--- config.mk ---
export PLATFORM = ihp-sg13g2
export DESIGN_NAME = cache_controller
export DESIGN_NICKNAME = d
export VERILOG_FILES = /design/src/rtl/cache_pkg.sv /design/src/rtl/cache_array.sv /design/src/rtl/cache_controller.sv
export SDC_FILE = /design/constraint.sdc
export NUM_CORES = 1
export LEC_CHECK = 0
export BUFFER_PORTS_ARGS = -buffer_cell sg13g2_buf_2
export CAP_MARGIN = 15
export CORE_MARGIN = 17
export CORE_UTILIZATION = 61
export CTS_CLUSTER_DIAMETER = 100
export DETAILED_ROUTE_END_ITERATION = 10
export PLACE_DENSITY = 0.8
export SKIP_CTS_REPAIR_TIMING = 1
export SLEW_MARGIN = 20
export SYNTH_ARGS = -nofsm -noshare
export SYNTH_HDL_FRONTEND = slang
export SYNTH_SLANG_ARGS = --single-unit
export TNS_END_PERCENT = 5
--- constraint.sdc ---
create_clock -name clk -period 2.8 [get_ports clk]
set_clock_uncertainty 0.15 [all_clocks]
set_input_delay 0.28 -clock clk [delete_from_list [all_inputs] [get_ports clk]]
set_output_delay 0.28 -clock clk [all_outputs]
set_load 0.01 [all_outputs]
--- src/rtl/cache_pkg.sv ---
// Shared definitions for the direct-mapped write-through cache controller:
// default geometry, the controller state encoding and the tag-width helper.
// Optional build macro used by the controller: CACHE_STATS_EN.
package cache_pkg;

  // Default geometry: 12-bit word address, 32-bit data, 16 one-word lines.
  localparam int ADDR_W_DEF  = 12;
  localparam int DATA_W_DEF  = 32;
  localparam int INDEX_W_DEF = 4;

  // Tag width derived from the geometry above.
  localparam int TAG_W_DEF   = ADDR_W_DEF - INDEX_W_DEF;

  // Controller states. The encoding is explicit so that the debug port
  // carries stable values across builds.
  typedef enum logic [2:0] {
    ST_IDLE      = 3'd0,
    ST_LOOKUP    = 3'd1,
    ST_MEM_READ  = 3'd2,
    ST_MEM_WRITE = 3'd3,
    ST_RESP      = 3'd4
  } state_e;

  // Tag width for an arbitrary address/index split.
  function automatic int tag_width(input int addr_w, input int index_w);
    return addr_w - index_w;
  endfunction

endpackage

--- src/rtl/cache_array.sv ---
// Line storage for the direct-mapped cache: one valid bit, one tag and one
// data word per line. Reads are combinational by index; writes land on the
// rising clock edge. Valid bits clear asynchronously on reset, while tag and
// data contents are left as they are (they are never used while invalid).
module cache_array
  import cache_pkg::*;
#(
  parameter int INDEX_W = INDEX_W_DEF,
  parameter int TAG_W   = TAG_W_DEF,
  parameter int DATA_W  = DATA_W_DEF
) (
  input  logic               clk,
  input  logic               rst,
  input  logic [INDEX_W-1:0] rd_index,
  output logic               rd_valid,
  output logic [TAG_W-1:0]   rd_tag,
  output logic [DATA_W-1:0]  rd_data,
  input  logic               wr_en,
  input  logic [INDEX_W-1:0] wr_index,
  input  logic [TAG_W-1:0]   wr_tag,
  input  logic [DATA_W-1:0]  wr_data
);

  localparam int LINES = 1 << INDEX_W;

  logic [LINES-1:0]  valid_q;
  logic [TAG_W-1:0]  tag_q  [LINES];
  logic [DATA_W-1:0] data_q [LINES];

  // Valid bits: cleared by reset, set by any line write (fill or store hit).
  always_ff @(posedge clk or negedge rst) begin
    if (!rst) begin
      valid_q <= '0;
    end else if (wr_en) begin
      valid_q[wr_index] <= 1'b1;
    end
  end

  // Tag and data storage: plain synchronous write, no reset needed.
  always_ff @(posedge clk) begin
    if (wr_en) begin
      tag_q[wr_index]  <= wr_tag;
      data_q[wr_index] <= wr_data;
    end
  end

  // Combinational read port addressed by the latched request index.
  always_comb begin
    rd_valid = valid_q[rd_index];
    rd_tag   = tag_q[rd_index];
    rd_data  = data_q[rd_index];
  end

endmodule

--- src/rtl/cache_controller.sv ---
// Direct-mapped, one-word-line, write-through / no-write-allocate cache
// controller sitting between a CPU data port and main memory.
//
// Handshake: the CPU holds cpu_r_en / cpu_w_en (with address and data)
// until cpu_ready pulses for one cycle; the request is captured in IDLE and
// the latched copy is used for the rest of the transaction, so input
// changes while stall=1 have no effect. Memory: mem_req (with mem_we,
// mem_addr, mem_wdata) is held until a one-cycle mem_ack; ack seen in any
// other state is ignored.
//
// Optional build macro: CACHE_STATS_EN adds saturating hit_cnt / miss_cnt
// outputs counting lookups; timing is the same with or without it.
module cache_controller
  import cache_pkg::*;
#(
  parameter int ADDR_W  = ADDR_W_DEF,
  parameter int DATA_W  = DATA_W_DEF,
  parameter int INDEX_W = INDEX_W_DEF
) (
  input  logic              clk,
  input  logic              rst,
  input  logic              cpu_r_en,
  input  logic              cpu_w_en,
  input  logic [ADDR_W-1:0] cpu_addr,
  input  logic [DATA_W-1:0] cpu_wdata,
  output logic [DATA_W-1:0] cpu_rdata,
  output logic              cpu_ready,
  output logic              stall,
  output logic              mem_req,
  output logic              mem_we,
  output logic [ADDR_W-1:0] mem_addr,
  output logic [DATA_W-1:0] mem_wdata,
  input  logic [DATA_W-1:0] mem_rdata,
  input  logic              mem_ack,
  output logic [2:0]        state_dbg
`ifdef CACHE_STATS_EN
  ,
  output logic [31:0]       hit_cnt,
  output logic [31:0]       miss_cnt
`endif
);

  localparam int TAG_W = tag_width(ADDR_W, INDEX_W);

  state_e state;
  state_e state_nx;

  // Latched request: address, store data and operation (1 = store).
  logic [ADDR_W-1:0]  req_addr;
  logic [DATA_W-1:0]  req_wdata;
  logic               req_store;

  logic [INDEX_W-1:0] req_index;
  logic [TAG_W-1:0]   req_tag;

  logic               rd_valid;
  logic [TAG_W-1:0]   rd_tag;
  logic [DATA_W-1:0]  rd_data;
  logic               hit;

  logic               arr_we;
  logic [DATA_W-1:0]  arr_wdata;

  logic               new_req;

  assign req_index = req_addr[INDEX_W-1:0];
  assign req_tag   = req_addr[ADDR_W-1:INDEX_W];
  assign new_req   = cpu_r_en | cpu_w_en;
  assign state_dbg = state;

  cache_array #(
    .INDEX_W (INDEX_W),
    .TAG_W   (TAG_W),
    .DATA_W  (DATA_W)
  ) u_array (
    .clk      (clk),
    .rst      (rst),
    .rd_index (req_index),
    .rd_valid (rd_valid),
    .rd_tag   (rd_tag),
    .rd_data  (rd_data),
    .wr_en    (arr_we),
    .wr_index (req_index),
    .wr_tag   (req_tag),
    .wr_data  (arr_wdata)
  );

  // Hit detection on the latched address; only meaningful in LOOKUP.
  always_comb begin
    hit = rd_valid && (rd_tag == req_tag);
  end

  // Next-state selection.
  always_comb begin
    state_nx = state;
    case (state)
      ST_IDLE: begin
        if (new_req) state_nx = ST_LOOKUP;
      end
      ST_LOOKUP: begin
        // Stores always go through to memory; loads only on a miss.
        if (req_store)  state_nx = ST_MEM_WRITE;
        else if (hit)   state_nx = ST_RESP;
        else            state_nx = ST_MEM_READ;
      end
      ST_MEM_READ: begin
        if (mem_ack) state_nx = ST_RESP;
      end
      ST_MEM_WRITE: begin
        if (mem_ack) state_nx = ST_RESP;
      end
      ST_RESP: begin
        state_nx = ST_IDLE;
      end
      default: begin
        state_nx = ST_IDLE;
      end
    endcase
  end

  // Line writes: store hit updates the data in place (tag unchanged), a
  // load miss fills from memory on ack. A store miss never touches the
  // array, and a fill simply overwrites whatever line shared the index.
  always_comb begin
    arr_we    = 1'b0;
    arr_wdata = req_wdata;
    if (state == ST_LOOKUP && req_store && hit) begin
      arr_we    = 1'b1;
      arr_wdata = req_wdata;
    end else if (state == ST_MEM_READ && mem_ack) begin
      arr_we    = 1'b1;
      arr_wdata = mem_rdata;
    end
  end

  // State register and registered outputs. Handshake outputs are derived
  // from the next state so they line up with the state they describe.
  always_ff @(posedge clk or negedge rst) begin
    if (!rst) begin
      state     <= ST_IDLE;
      stall     <= 1'b0;
      cpu_ready <= 1'b0;
      cpu_rdata <= '0;
      mem_req   <= 1'b0;
      mem_we    <= 1'b0;
      mem_addr  <= '0;
      mem_wdata <= '0;
      req_addr  <= '0;
      req_wdata <= '0;
      req_store <= 1'b0;
    end else begin
      state     <= state_nx;
      stall     <= (state_nx != ST_IDLE);
      cpu_ready <= (state_nx == ST_RESP);
      mem_req   <= (state_nx == ST_MEM_READ) || (state_nx == ST_MEM_WRITE);
      mem_we    <= (state_nx == ST_MEM_WRITE);

      // Capture the request only in IDLE; store wins when both enables are set.
      if (state == ST_IDLE && new_req) begin
        req_addr  <= cpu_addr;
        req_wdata <= cpu_wdata;
        req_store <= cpu_w_en;
      end

      if (state == ST_LOOKUP) begin
        if (req_store) begin
          mem_addr  <= req_addr;
          mem_wdata <= req_wdata;
        end else if (hit) begin
          cpu_rdata <= rd_data;
        end else begin
          mem_addr  <= req_addr;
        end
      end

      if (state == ST_MEM_READ && mem_ack) begin
        cpu_rdata <= mem_rdata;
      end
    end
  end

`ifdef CACHE_STATS_EN
  // Saturating lookup statistics; every LOOKUP cycle counts exactly once.
  always_ff @(posedge clk or negedge rst) begin
    if (!rst) begin
      hit_cnt  <= '0;
      miss_cnt <= '0;
    end else if (state == ST_LOOKUP) begin
      if (hit) begin
        if (hit_cnt != 32'hFFFF_FFFF) hit_cnt <= hit_cnt + 32'd1;
      end else begin
        if (miss_cnt != 32'hFFFF_FFFF) miss_cnt <= miss_cnt + 32'd1;
      end
    end
  end
`endif

endmodule

==> run summary, run 1 <==
The number of buffers inserted by port buffering came out at 163. The total congestion overflow came out at 0. The maximum number of pins on one net before global-route repair came out at 17. The number of antenna violations at the first check in global routing was 0. The yosys synthesis warning count is 1. The synthesized flop and latch total came out at 782. The count of non-filler cells in the finished layout came out at 3436.

Detailed placement ended at an HPWL of 94300 µm. The largest vdd supply drop is 0.00992 V. The footprint of the multi-input gates came out at 24300 µm². The number of antenna diodes in the final layout is 0. The floorplan step defined a die boundary enclosing 135000 µm².

The number of CTS-inserted buffers came out at 115. In the final design database the tool counted 3503 nets. In the synthesized netlist, the cells that appear most often are 788 x sg13g2_mux2_1, 782 x sg13g2_dfrbpq_1, 190 x sg13g2_mux4_1.

The number of filler instances in the final layout came out at 3984. Across the whole layout, storage elements account for 38300 µm². The detail-routed net length per standard cell is 37.9 µm. The critical path is of the flop to flop type. The average cell area after synthesis came out at 29.2 µm².

The via count of the first global-routing pass came to 23770. The top-level port count came out at 164. The total routing usage reported by global routing is 12.2%. The fraction of layout instances using a drive strength above 1 is 13.5%.

The max-fanout violation count came out at 1. The unique cell type count in the Yosys netlist came out at 32. The number of sinks on the clock net is 782.

The worst setup margin came out at 0.122 ns. The peak clock frequency supported by timing is 373 MHz. The run finished, with violations left. The length of routed Metal4 wiring came out at 3020 µm.

The final number of hold-violating endpoints came to 0. The fraction of the cycle the final worst path needs is 95.6%. The total DRC errors in the routed layout is 0. CTS placed an instance of sg13g2_buf_16 at the clock tree root. The leakage power figure is 2530 nW. Once the floorplan was initialized, standard cells occupied 61.9% of the core. The chip height is 367 µm.

The required time of the critical path is 2.87 ns. STA classifies the critical path endpoint as a flop. The worst hold path belongs to the class input port to flop.

The most instantiated library cell after synthesis is sg13g2_mux2_1. The mapped netlist covers 67700 µm². The worst path arrival time came out at 2.74 ns.

The clock period could shrink to 2.68 ns. The floorplan step set the die width to 367 µm. The global-route wire length before repair came out at 191000 µm. Setup repair after global routing could not meet its margin everywhere. The tap cell instance count is 0. For this run, the leading register cell type out of synthesis is sg13g2_dfrbpq_1. The aggregate negative setup slack is 0 ns. Across the run, the number of max-cap violations was 0. OpenSTA, run right after detailed placement, puts the worst setup slack at 0.0327 ns. The clock tree buffer depth came out at 3. The final RePlAce weighted congestion came out at 0.525. Yosys attributes the largest share of cell area to sg13g2_dfrbpq_1 57%, sg13g2_mux2_1 21%, sg13g2_mux4_1 11%. The worst-margin pin slew is 0.529 ns.

Dividing total power by cell area gives a power density of 577 nW/µm². Summing over every cut layer, the via total after detailed routing is 22064. The maximum level of the CTS H-tree is 4. The CTS tree is built. Signal routing reaches up to Metal5. The top cell type by area accounts for 56.6% of the synthesized area. The critical path startpoint category is a flop. Synthesis handed over a netlist of 2320 instances. The clock transition at the registers of the reported paths is 0.02 ns. The headroom to the max-slew limit is 78.9%. The wire length after detailed routing came out at 130000 µm. The leading area contributor after synthesis is sg13g2_dfrbpq_1. The wire length the detailed router placed on Metal2 is 69700 µm.

The maximum fanout along the worst path is 8. Dividing the detail-routed via count by the number of cells gives 6.42. At the later pin of the worst-skew pair, clock insertion delay measures 0.35 ns. The fraction of the yosys area taken by sequential cells is 56.6%. The number of iterations in the first detailed-routing pass came out at 5.

The final number of setup-violating endpoints is 0. The number of max-slew violations in the final report is 0. The final reports fail on max-fanout violations. The remaining antenna violation count came out at 0.

The initial DRC count came out at 1112. The site row count came out at 87. The area of the placeable core came out at 109000 µm².

In this run, placement finished with an instance count of 3226. The wire length on Metal3 came out at 57000 µm. The synthesis-to-finish area growth is 18.4%.
## placed cells by master, fill, tap and decap left out, types with 38 or more instances in the layout
master and n:
sg13g2_buf_8 63, sg13g2_dfrbpq_1 781, sg13g2_mux4_1 190, sg13g2_nor2_1 40
sg13g2_mux2_1 788, sg13g2_a21oi_1 38, sg13g2_buf_16 130, sg13g2_dlygate4sd3_1 77
sg13g2_tiehi 640, sg13g2_buf_1 224, sg13g2_buf_2 213
## flip-flops by register name, summed over array words and instances (netlist names)
| name | count |
|---|---|
| mem_we | 1 |
| req_store | 1 |
| req_addr | 12 |
| cpu_ready | 1 |
| stall | 1 |
| u_array.data_q | 512 |
| req_wdata | 32 |
| u_array.valid_q | 16 |
| state_dbg | 2 |
| cpu_rdata | 32 |
| mem_wdata | 32 |
| u_array.tag_q | 128 |
| mem_addr | 12 |
## worst max-delay path, stage by stage (launching register included)
cell             delay (ns)
sg13g2_dfrbpq_1        0.19
sg13g2_buf_8           0.10
sg13g2_buf_8           0.11
sg13g2_buf_4           0.14
sg13g2_buf_1           0.29
sg13g2_buf_1           0.35
sg13g2_buf_1           0.37
sg13g2_mux4_1          0.34
sg13g2_mux4_1          0.24
sg13g2_a21oi_1         0.14
sg13g2_a221oi_1        0.10
## per-stage QoR
| step | area [µm²] | hold slack, ns | total power [mW] | util [%] |
|---|---|---|---|---|
| finish | 80200 | 0.0635 | 46.3 | 73.3 |
| detailed placement | 72900 | 0.140 | 36.0 | 66.7 |
| global route | 80200 | 0.0241 | 47.8 | 73.3 |
| floorplan | 72300 | 0.132 | 32.6 | - |
| global placement | 72900 | 0.138 | 35.5 | 66.7 |
| CTS | 78800 | -0.114 | 46.1 | 72.0 |
## path summary, 6_finish.rpt
path	end	startpoint	cells past startpoint	slack, ns
hold / removal	req_addr[1]	cpu_addr[1]	2	0.06
setup reg to reg	cpu_rdata[15]	req_addr[0]	10	0.12
setup / recovery	cpu_rdata[15]	req_addr[0]	10	0.12
min in group asynchronous	cpu_rdata[24]	rst	1	0.17
hold reg to reg	cpu_rdata[21]	cpu_rdata[21]	2	0.15
max in group asynchronous	req_wdata[16]	rst	4	1.51
## final cells by class
cell class	count	share of cell area, %
Timing Repair Buffer	613	8.55
Clock buffer	129	7.30
Tie cell	640	5.79
Clock inverter	2	0.0136
Multi-Input combinational cell	1235	30.3
Sequential cell	782	47.8
Inverter	35	0.247
## kinds of logic (layout without fill, tap and decap cells)
family	Yosys count	in the layout	share of synthesized area, %
AO/OA/AOI/OAI	96	96	1.67
XOR/XNOR	9	9	0.193
buffers and inverters	302	779	7.56
flip-flops	782	782	56.6
multiplexers	978	978	31.8
AND/OR/NAND/NOR	152	152	2.18
other	1	640	0.0107
## power breakdown
part / total [mW] / internal (mW) / switching (mW)
logic: 12.4 / 7.36 / 5.08
registers: 23.8 / 21.8 / 2.00
clock network: 10.0 / 6.68 / 3.33
## routing by layer
| metal | track usage (%) | vias up |
|---|---|---|
| Metal4 | 0.181 | 8 |
| Metal5 | 0.148 | - |
| Metal3 | 19.8 | 440 |
| Metal1 | - | 10945 |
| Metal2 | 29.8 | 10671 |
Power figures use the tool's default switching activity.
==> run 2: changes to the inputs <==
--- a/config.mk
+++ b/config.mk
@@ -8,13 +8,15 @@
 export BUFFER_PORTS_ARGS = -buffer_cell sg13g2_buf_2
 export CAP_MARGIN = 15
 export CORE_MARGIN = 17
-export CORE_UTILIZATION = 61
+export CORE_UTILIZATION = 40
 export CTS_CLUSTER_DIAMETER = 100
 export DETAILED_ROUTE_END_ITERATION = 10
-export PLACE_DENSITY = 0.8
+export PLACE_DENSITY = 0.55
+export REMOVE_ABC_BUFFERS = 1
 export SKIP_CTS_REPAIR_TIMING = 1
 export SLEW_MARGIN = 20
 export SYNTH_ARGS = -nofsm -noshare
 export SYNTH_HDL_FRONTEND = slang
+export SYNTH_HIERARCHICAL = 1
 export SYNTH_SLANG_ARGS = --single-unit
 export TNS_END_PERCENT = 5
==> run 2 against run 1 <==
Compared with the run above:
- the flow still finishes with violations (max-fanout violations)
- via count shrank 5.8%
- power fell by 2.6%
- critical endpoint is now u_array/data_q[4][12]
- worst setup slack better by 0.016 ns
- synthesized area shrank 2.9%
- highest routed layer unchanged
- sequential power shrank 2%
- cell area grew 1.1%
- first-iteration DRC count decreased by 31%
- synthesized cell count is 1.0% lower
- final cell count grew 0.52%
==> run summary, run 2 <==
The flow ran to the end, but the final reports show violations. The checks that failed: max-fanout violations. The sequential cell area came out at 38300 µm² (unchanged). The largest vdd supply drop came out at 0.0140 V (+41%). The number of sinks on the clock net came out at 782 (unchanged). The count of antenna diodes in the layout is 0 (unchanged). The number of max-slew violations in the final report was 0 (unchanged).

The maximum level of the CTS H-tree is 4 (unchanged). The number of antenna violations at the first check in global routing is 4 (+4). The time the final worst path needs with I/O delays and setup came out at 2.66 ns (-0.0161 ns). The leakage power figure is 5770 nW (+130%).

The maximum number of pins on one net before global-route repair is 17 (unchanged). The HPWL after detailed placement is 96500 µm (+2.4%). The clock tree root driver cell is sg13g2_buf_16. The number of CTS-inserted buffers is 116 (+0.87%). The worst setup margin is 0.138 ns (+0.0161 ns).

The number of filler instances in the final layout came out at 8443 (+110%). The wire length the detailed router placed on Metal2 is 72300 µm (+3.8%). The starting density of the core came to 40.5% (-21 points).

By area the synthesized netlist is led by sg13g2_dfrbpq_1 58%, sg13g2_mux2_1 20%, sg13g2_mux4_1 9.5%. The average cell area after synthesis was 28.6 µm² (-1.9%). The synthesized flop and latch total is 782 (unchanged). The worst-margin pin slew is 0.676 ns (+0.147 ns). The count of nets after finishing came out at 3520 (+0.49%). The total congestion overflow is 0 (unchanged).

The unique cell type count in the Yosys netlist is 32 (unchanged). The detail-routed net length per standard cell is 38.3 µm (+1.0%). The wire length after detailed routing is 132000 µm (+1.6%). The placement-stage worst setup slack is -0.134 ns (-0.167 ns). The floorplan die width came out at 439 µm (+20%). The chip height is 439 µm (+20%). The clock insertion delay at the later pin of the skew report is 0.36 ns (about the same). The worst setup path is of the flop to flop kind. The total routing usage reported by global routing came out at 8.70% (-3.5 points). The fraction of the cycle the final worst path needs came out at 95.1% (-0.58 points). The number of vias per cell after detailed routing came out at 6.01 (-6.3%).

The worst path arrival time came to 2.74 ns (about the same). The cell area after synthesis is 65700 µm² (-2.9%). The area of the placeable core came out at 162000 µm² (+48%). The top cell type's share of synthesized area is 58.3% (+1.7 points). The tap cell instance count was 0 (unchanged). Setup repair after global routing could not meet its margin everywhere.

The area growth from synthesis to layout is 23.3%. The final design instance area without fill came to 81100 µm² (+1.1%). The clock transition at the registers of the reported paths is 0.03 ns (about the same).

The library cells used most frequently in the layout, excluding fill and tap cells, are 781 x sg13g2_dfrbpq_1, 740 x sg13g2_mux2_1, 640 x sg13g2_tiehi, 211 x sg13g2_buf_2, 211 x sg13g2_buf_1. The site row count came out at 106 (+22%). The max-fanout violation count came out at 1 (unchanged). The maximum fanout along the worst path was 7 (-1). The sort of element at the end of the critical path is a flop. The wire length on Metal3 is 58700 µm (+2.9%). The global-route wire length before repair came to 192000 µm (+0.82%). The headroom to the max-slew limit is 73.0% (-5.9 points). The footprint of the multi-input gates is 22900 µm² (-5.9%). The number of flip-flops under the largest register name is 512 (unchanged). The library cell used most frequently in the layout, excluding fill and tap cells, is sg13g2_dfrbpq_1.

The aggregate negative setup slack came to 0 ns (unchanged). The length of routed Metal4 wiring was 1120 µm (-63%). The clock tree buffer depth was 3 (unchanged). The via count of the first global-routing pass came out at 22989 (-3.3%). The core occupancy in the finished layout is 49.9% (-23 points). The final RePlAce weighted congestion is 0.492 (-6.4%). The initial DRC count is 762 (-31%). The yosys synthesis warning count was 4 (+3). The final number of setup-violating endpoints came out at 0 (unchanged). The worst setup slack for register-to-register paths came to 0.14 ns (+0.02 ns). The kind of path behind the tightest hold check is input port to async pin.

The critical path startpoint category is a flop. The total DRC errors in the routed layout came out at 0 (unchanged). The area of placed instances is 73500 µm² (+0.85%).

The remaining antenna violation count came out at 0 (unchanged). The leading area contributor after synthesis is sg13g2_dfrbpq_1. After synthesis, the most frequently instantiated cells are 782 x sg13g2_dfrbpq_1, 740 x sg13g2_mux2_1, 164 x sg13g2_mux4_1. The max-capacitance violation count is 0 (unchanged).

The power density over the cells came out at 556 nW/µm² (-3.7%). The fraction of layout instances using a drive strength above 1 came out at 15.4% (+1.9 points). In the final layout, the registers with the most flip-flops are u_array/data_q x512, u_array/tag_q x128. The CTS tree is built. The register with the most flip-flops in the final layout is u_array/data_q.

The number of buffers inserted by port buffering is 163 (unchanged). The number of iterations in the first detailed-routing pass is 4 (-1). The most instantiated library cell after synthesis is sg13g2_dfrbpq_1. The count of mapped cells out of synthesis is 2296 (-1.0%). The required time of the critical path came out at 2.88 ns (about the same).

The power after layout is 45.0 mW (-2.6%). The floorplan die area is 193000 µm² (+43%). The top-level port count came out at 164 (unchanged). The peak clock frequency supported by timing is 376 MHz (+0.61%).

The fraction of the yosys area taken by sequential cells came to 58.3% (+1.7 points). For this run, the leading register cell type out of synthesis is sg13g2_dfrbpq_1. The via count of the routed design is 20774 (-5.8%).

The final number of hold-violating endpoints came to 0 (unchanged).
[run 2: cell count changes in the layout (fill, tap and decap cells not counted), sizes merged, moves of 5 or more]
cell and change:
inv +34, mux4 -26, buf +28, mux2 -27
nand3 -6, nor3 +5, xnor2 -6, a21oi -52
and4 -31, nand2 +26, a22oi +82, o21ai -5
[run 2: where the power goes]
group | switching, mW | total [mW] | internal [mW]
logic | 4.87 | 11.6 | 6.74
registers | 1.68 | 23.3 | 21.6
clock network | 3.44 | 10.2 | 6.71
[run 2: path summary, 6_finish.rpt]
| path | cells past startpoint | end | startpoint |
|---|---|---|---|
| setup / recovery | 17 | u_array/data_q[4][12] | req_addr[2] |
| hold / removal | 1 | cpu_rdata[18] | rst |
| setup reg to reg | 17 | u_array/data_q[4][12] | req_addr[2] |
| hold reg to reg | 2 | cpu_rdata[0] | cpu_rdata[0] |
| max in group asynchronous | 4 | mem_addr[6] | rst |
| min in group clk | 3 | cpu_rdata[18] | mem_rdata[18] |
[run 2: per-layer routing]
layer / GRT usage [%] / share of wire, %
Metal2: 21.2 / 55
Metal3: 14.2 / 44
Metal4: 0.0622 / 0.84
Metal5: 0 / 0.038
[run 2: logic make-up (layout without fill, tap and decap cells)]
| group | Yosys count | count (layout) | synth area share, % |
|---|---|---|---|
| multiplexers | 925 | 925 | 30.6 |
| flip-flops | 782 | 782 | 58.3 |
| buffers and inverters | 322 | 841 | 6.94 |
| AND/OR/NAND/NOR | 140 | 140 | 1.92 |
| AO/OA/AOI/OAI | 121 | 121 | 2.17 |
| XOR/XNOR | 5 | 5 | 0.110 |
| other | 1 | 640 | 0.0110 |
[run 2: cell type report]
cell class	instances	share of cell area (%)
tie	640	5.73
inverter	68	0.457
timing repair buffer	640	11.1
sequential	782	47.3
clock buffer	130	7.25
clock inverter	3	0.0291
multi-input combinational	1191	28.2
[run 2: through the flow]
stage,cells,hold slack [ns]
after floorplan,2681,0.135
after global placement,3231,0.140
after detailed placement,3231,0.142
after CTS,3364,-0.153
after global routing,3454,0.0197
final,3454,0.0891
[run 2: worst max-delay path, stage by stage, from the launching register on]
cell,delay [ns]
sg13g2_dfrbpq_2,0.19
sg13g2_buf_8,0.07
sg13g2_buf_16,0.07
sg13g2_buf_16,0.08
sg13g2_buf_16,0.08
sg13g2_mux4_1,0.22
sg13g2_a22oi_1,0.16
sg13g2_nand2_2,0.09
sg13g2_a221oi_1,0.20
sg13g2_nand4_1,0.18
sg13g2_o21ai_1,0.12
sg13g2_buf_2,0.13
sg13g2_nand3b_1,0.13
sg13g2_buf_1,0.10
sg13g2_nor3_2,0.14
sg13g2_buf_8,0.15
sg13g2_buf_8,0.10
sg13g2_mux2_1,0.16
==> run 3: changes to the inputs <==
--- a/config.mk
+++ b/config.mk
@@ -7,6 +7,7 @@
 export LEC_CHECK = 0
 export BUFFER_PORTS_ARGS = -buffer_cell sg13g2_buf_2
 export CAP_MARGIN = 15
+export CORE_ASPECT_RATIO = 1.4
 export CORE_MARGIN = 17
 export CORE_UTILIZATION = 40
 export CTS_CLUSTER_DIAMETER = 100
==> run 3 against run 2 <==
Compared with the run above:
- clock power barely moved
- worst setup slack improved by 0.019 ns
- largest power group unchanged
- the flow still finishes with violations (max-fanout violations)
- flip-flop and latch count did not move
- non-clock buffer count fell by 20
- register-to-register slack improved by 0.02 ns
- largest cell class unchanged
==> run summary, run 3 (synthesis results as in run 2) <==
The largest vdd supply drop is 0.00832 V (-40%). The clock tree buffer depth is 3 (unchanged). The most common cell after layout, fill and taps aside is sg13g2_dfrbpq_1. The chip height is 514 µm (+17%).

The required time of the critical path is 2.87 ns (about the same). The length of routed Metal4 wiring was 1600 µm (+44%). Among all stages on the critical path, the largest delay is contributed by sg13g2_mux4_1.

The largest stage delay on the critical path came out at 0.22 ns (about the same). The area of placed instances is 72300 µm² (-1.7%). The headroom to the max-slew limit came out at 81.7% (+8.6 points). The time the final worst path needs with I/O delays and setup came out at 2.64 ns (-0.0192 ns). The peak clock frequency supported by timing came to 378 MHz (+0.73%).

The critical path startpoint category is a flop. The HPWL after detailed placement is 96100 µm (-0.44%). The area of the placeable core came out at 163000 µm² (+0.42%).

The CTS tree is built. The critical path buffer and inverter count is 7 (-1). The final design instance area without fill came out at 79600 µm² (-1.8%).

The wire length on Metal3 is 55000 µm (-6.3%). The final number of setup-violating endpoints came out at 0 (unchanged). The wire length after detailed routing came to 132000 µm (-0.29%). The kind of cell adding the most delay to the critical path is buffers and inverters. The final RePlAce weighted congestion is 0.465 (-5.3%).

The core occupancy in the finished layout came out at 48.8% (-1.1 points). The starting density of the core came to 40.3% (-0.17 points). The worst path arrival time is 2.72 ns (-0.02 ns).

The worst-margin pin slew came out at 0.460 ns (-0.216 ns). The via count of the routed design came out at 20816 (+0.20%). The global-route wire length before repair is 191000 µm (-0.59%). The detail-routed net length per standard cell is 38.4 µm (+0.38%). The number of CTS-inserted buffers is 115 (-0.86%). The total congestion overflow is 0 (unchanged). The max-capacitance violation count is 0 (unchanged). The count of nets after finishing was 3499 (-0.60%). The power density over the cells came out at 565 nW/µm² (+1.6%). The count of non-filler cells in the finished layout came out at 3431 (-0.67%). The tightest hold margin is 0.0488 ns (-0.0403 ns). The placed cell count is 3217 (-0.43%). The number of filler instances in the final layout came to 8607 (+1.9%). The number of buffers inserted by port buffering came out at 163 (unchanged). In this run the clock root is driven by a sg13g2_buf_16.

The number of vias per cell after detailed routing came out at 6.07 (+0.87%). The number of flip-flops under the largest register name is 512 (unchanged). The maximum fanout along the worst path came out at 8 (+1). The register bank with the most flops is u_array/data_q. The total routing usage reported by global routing is 8.71% (+0.018 points). The wire length the detailed router placed on Metal2 came out at 75200 µm (+4.0%). The fraction of the cycle the final worst path needs is 94.4% (-0.69 points). The count of antenna diodes in the layout is 0 (unchanged). The remaining antenna violation count is 0 (unchanged). The final number of hold-violating endpoints is 0 (unchanged). The floorplan die width was 377 µm (-14%).

The largest registers in the layout are u_array/data_q x512, u_array/tag_q x128. Leaving out fill and tap cells, the most frequent cells in the layout are 779 x sg13g2_dfrbpq_1, 740 x sg13g2_mux2_1, 640 x sg13g2_tiehi, 214 x sg13g2_buf_2, 212 x sg13g2_buf_1. The number of antenna violations at the first check in global routing was 1 (-3). The critical path goes through buf_8 -> buf_8 -> mux4_1 -> a22oi_1 -> nand2_1 -> nand2b_1 -> and4_2 -> nand4_1 -> o21ai_1 -> buf_2 -> nand3b_1 -> buf_2 -> nor2_2 -> buf_16 -> buf_16 -> buf_4 -> mux2_1. The number of iterations in the first detailed-routing pass is 4 (unchanged). The number of sinks on the clock net is 782 (unchanged).

The site row count is 126 (+19%). The fraction of layout instances using a drive strength above 1 is 14.9% (-0.45 points). The tap cell instance count came out at 0 (unchanged). The number of max-slew violations in the final report came out at 0 (unchanged).

The checks that failed: max-fanout violations. The max-fanout violation count was 1 (unchanged). The total DRC errors in the routed layout is 0 (unchanged). Setup repair after global routing left no endpoint under its margin.

The kind of path behind the tightest hold check is input port to flop. The floorplan die area is 193000 µm² (+0.20%). STA classifies the critical path endpoint as a flop.

Compared with the post-synthesis result, the final layout area differs by 21.0%. The maximum number of pins on one net before global-route repair came to 17 (unchanged). The clock insertion delay at the later pin of the skew report is 0.37 ns (about the same). The via count of the first global-routing pass is 22851 (-0.60%). The power after layout came out at 44.9 mW (-0.26%). The leakage power figure came out at 5850 nW (+1.3%). The top-level port count came out at 164 (unchanged).

The maximum level of the CTS H-tree came out at 4 (unchanged). The initial DRC count is 921 (+21%). The run finished, with violations left.

The worst setup path is of the flop to flop kind. The clock transition at the registers of the reported paths is 0.03 ns (about the same).
run 3: worst paths after layout:
kind,from,end,slack [ns],cells past startpoint
hold reg to reg,cpu_rdata[20],cpu_rdata[20],0.15,2
hold / removal,mem_rdata[26],cpu_rdata[26],0.05,3
setup / recovery,req_addr[2],u_array/data_q[5][7],0.16,17
setup reg to reg,req_addr[2],u_array/data_q[5][7],0.16,17
max in group asynchronous,rst,cpu_rdata[18],1.64,4
min in group asynchronous,rst,req_wdata[23],0.23,2
run 3: report_power, final:
| group | internal, mW | switching (mW) |
|---|---|---|
| clock | 6.68 | 3.40 |
| sequential | 21.6 | 1.69 |
| combinational | 6.69 | 4.87 |
run 3: layout make-up:
class	count	area (µm²)	share of cell area, %
Timing Repair Buffer	620	7510	9.44
Clock inverter	1	7.26	0.00912
Multi-Input combinational cell	1191	22900	28.7
Tie cell	640	4640	5.84
Sequential cell	782	38300	48.2
Clock buffer	129	5850	7.35
Inverter	68	370	0.465
run 3: tightest hold or removal path, stage by stage:
cell             delay, ns
sg13g2_buf_2          0.06
sg13g2_nor2_1         0.06
sg13g2_a221oi_1       0.07
run 3: per-stage QoR:
stage           TNS, ns  setup WS, ns
6_report              0         0.157
5_1_grt               0      0.000541
4_1_cts           -4.19        -0.402
3_5_place_dp      -4.07        -0.375
3_3_place_gp    -0.0234       -0.0152
2_1_floorplan  -3586.38         -5.56
run 3: layer usage:
metal / share of wire, % / up-vias / track usage (%)
Metal2: 57 / 9833 / 22.3
Metal4: 1.2 / 0 / 0.153
Metal1: - / 10798 / -
Metal5: 0 / - / 0
Metal3: 42 / 185 / 13.3
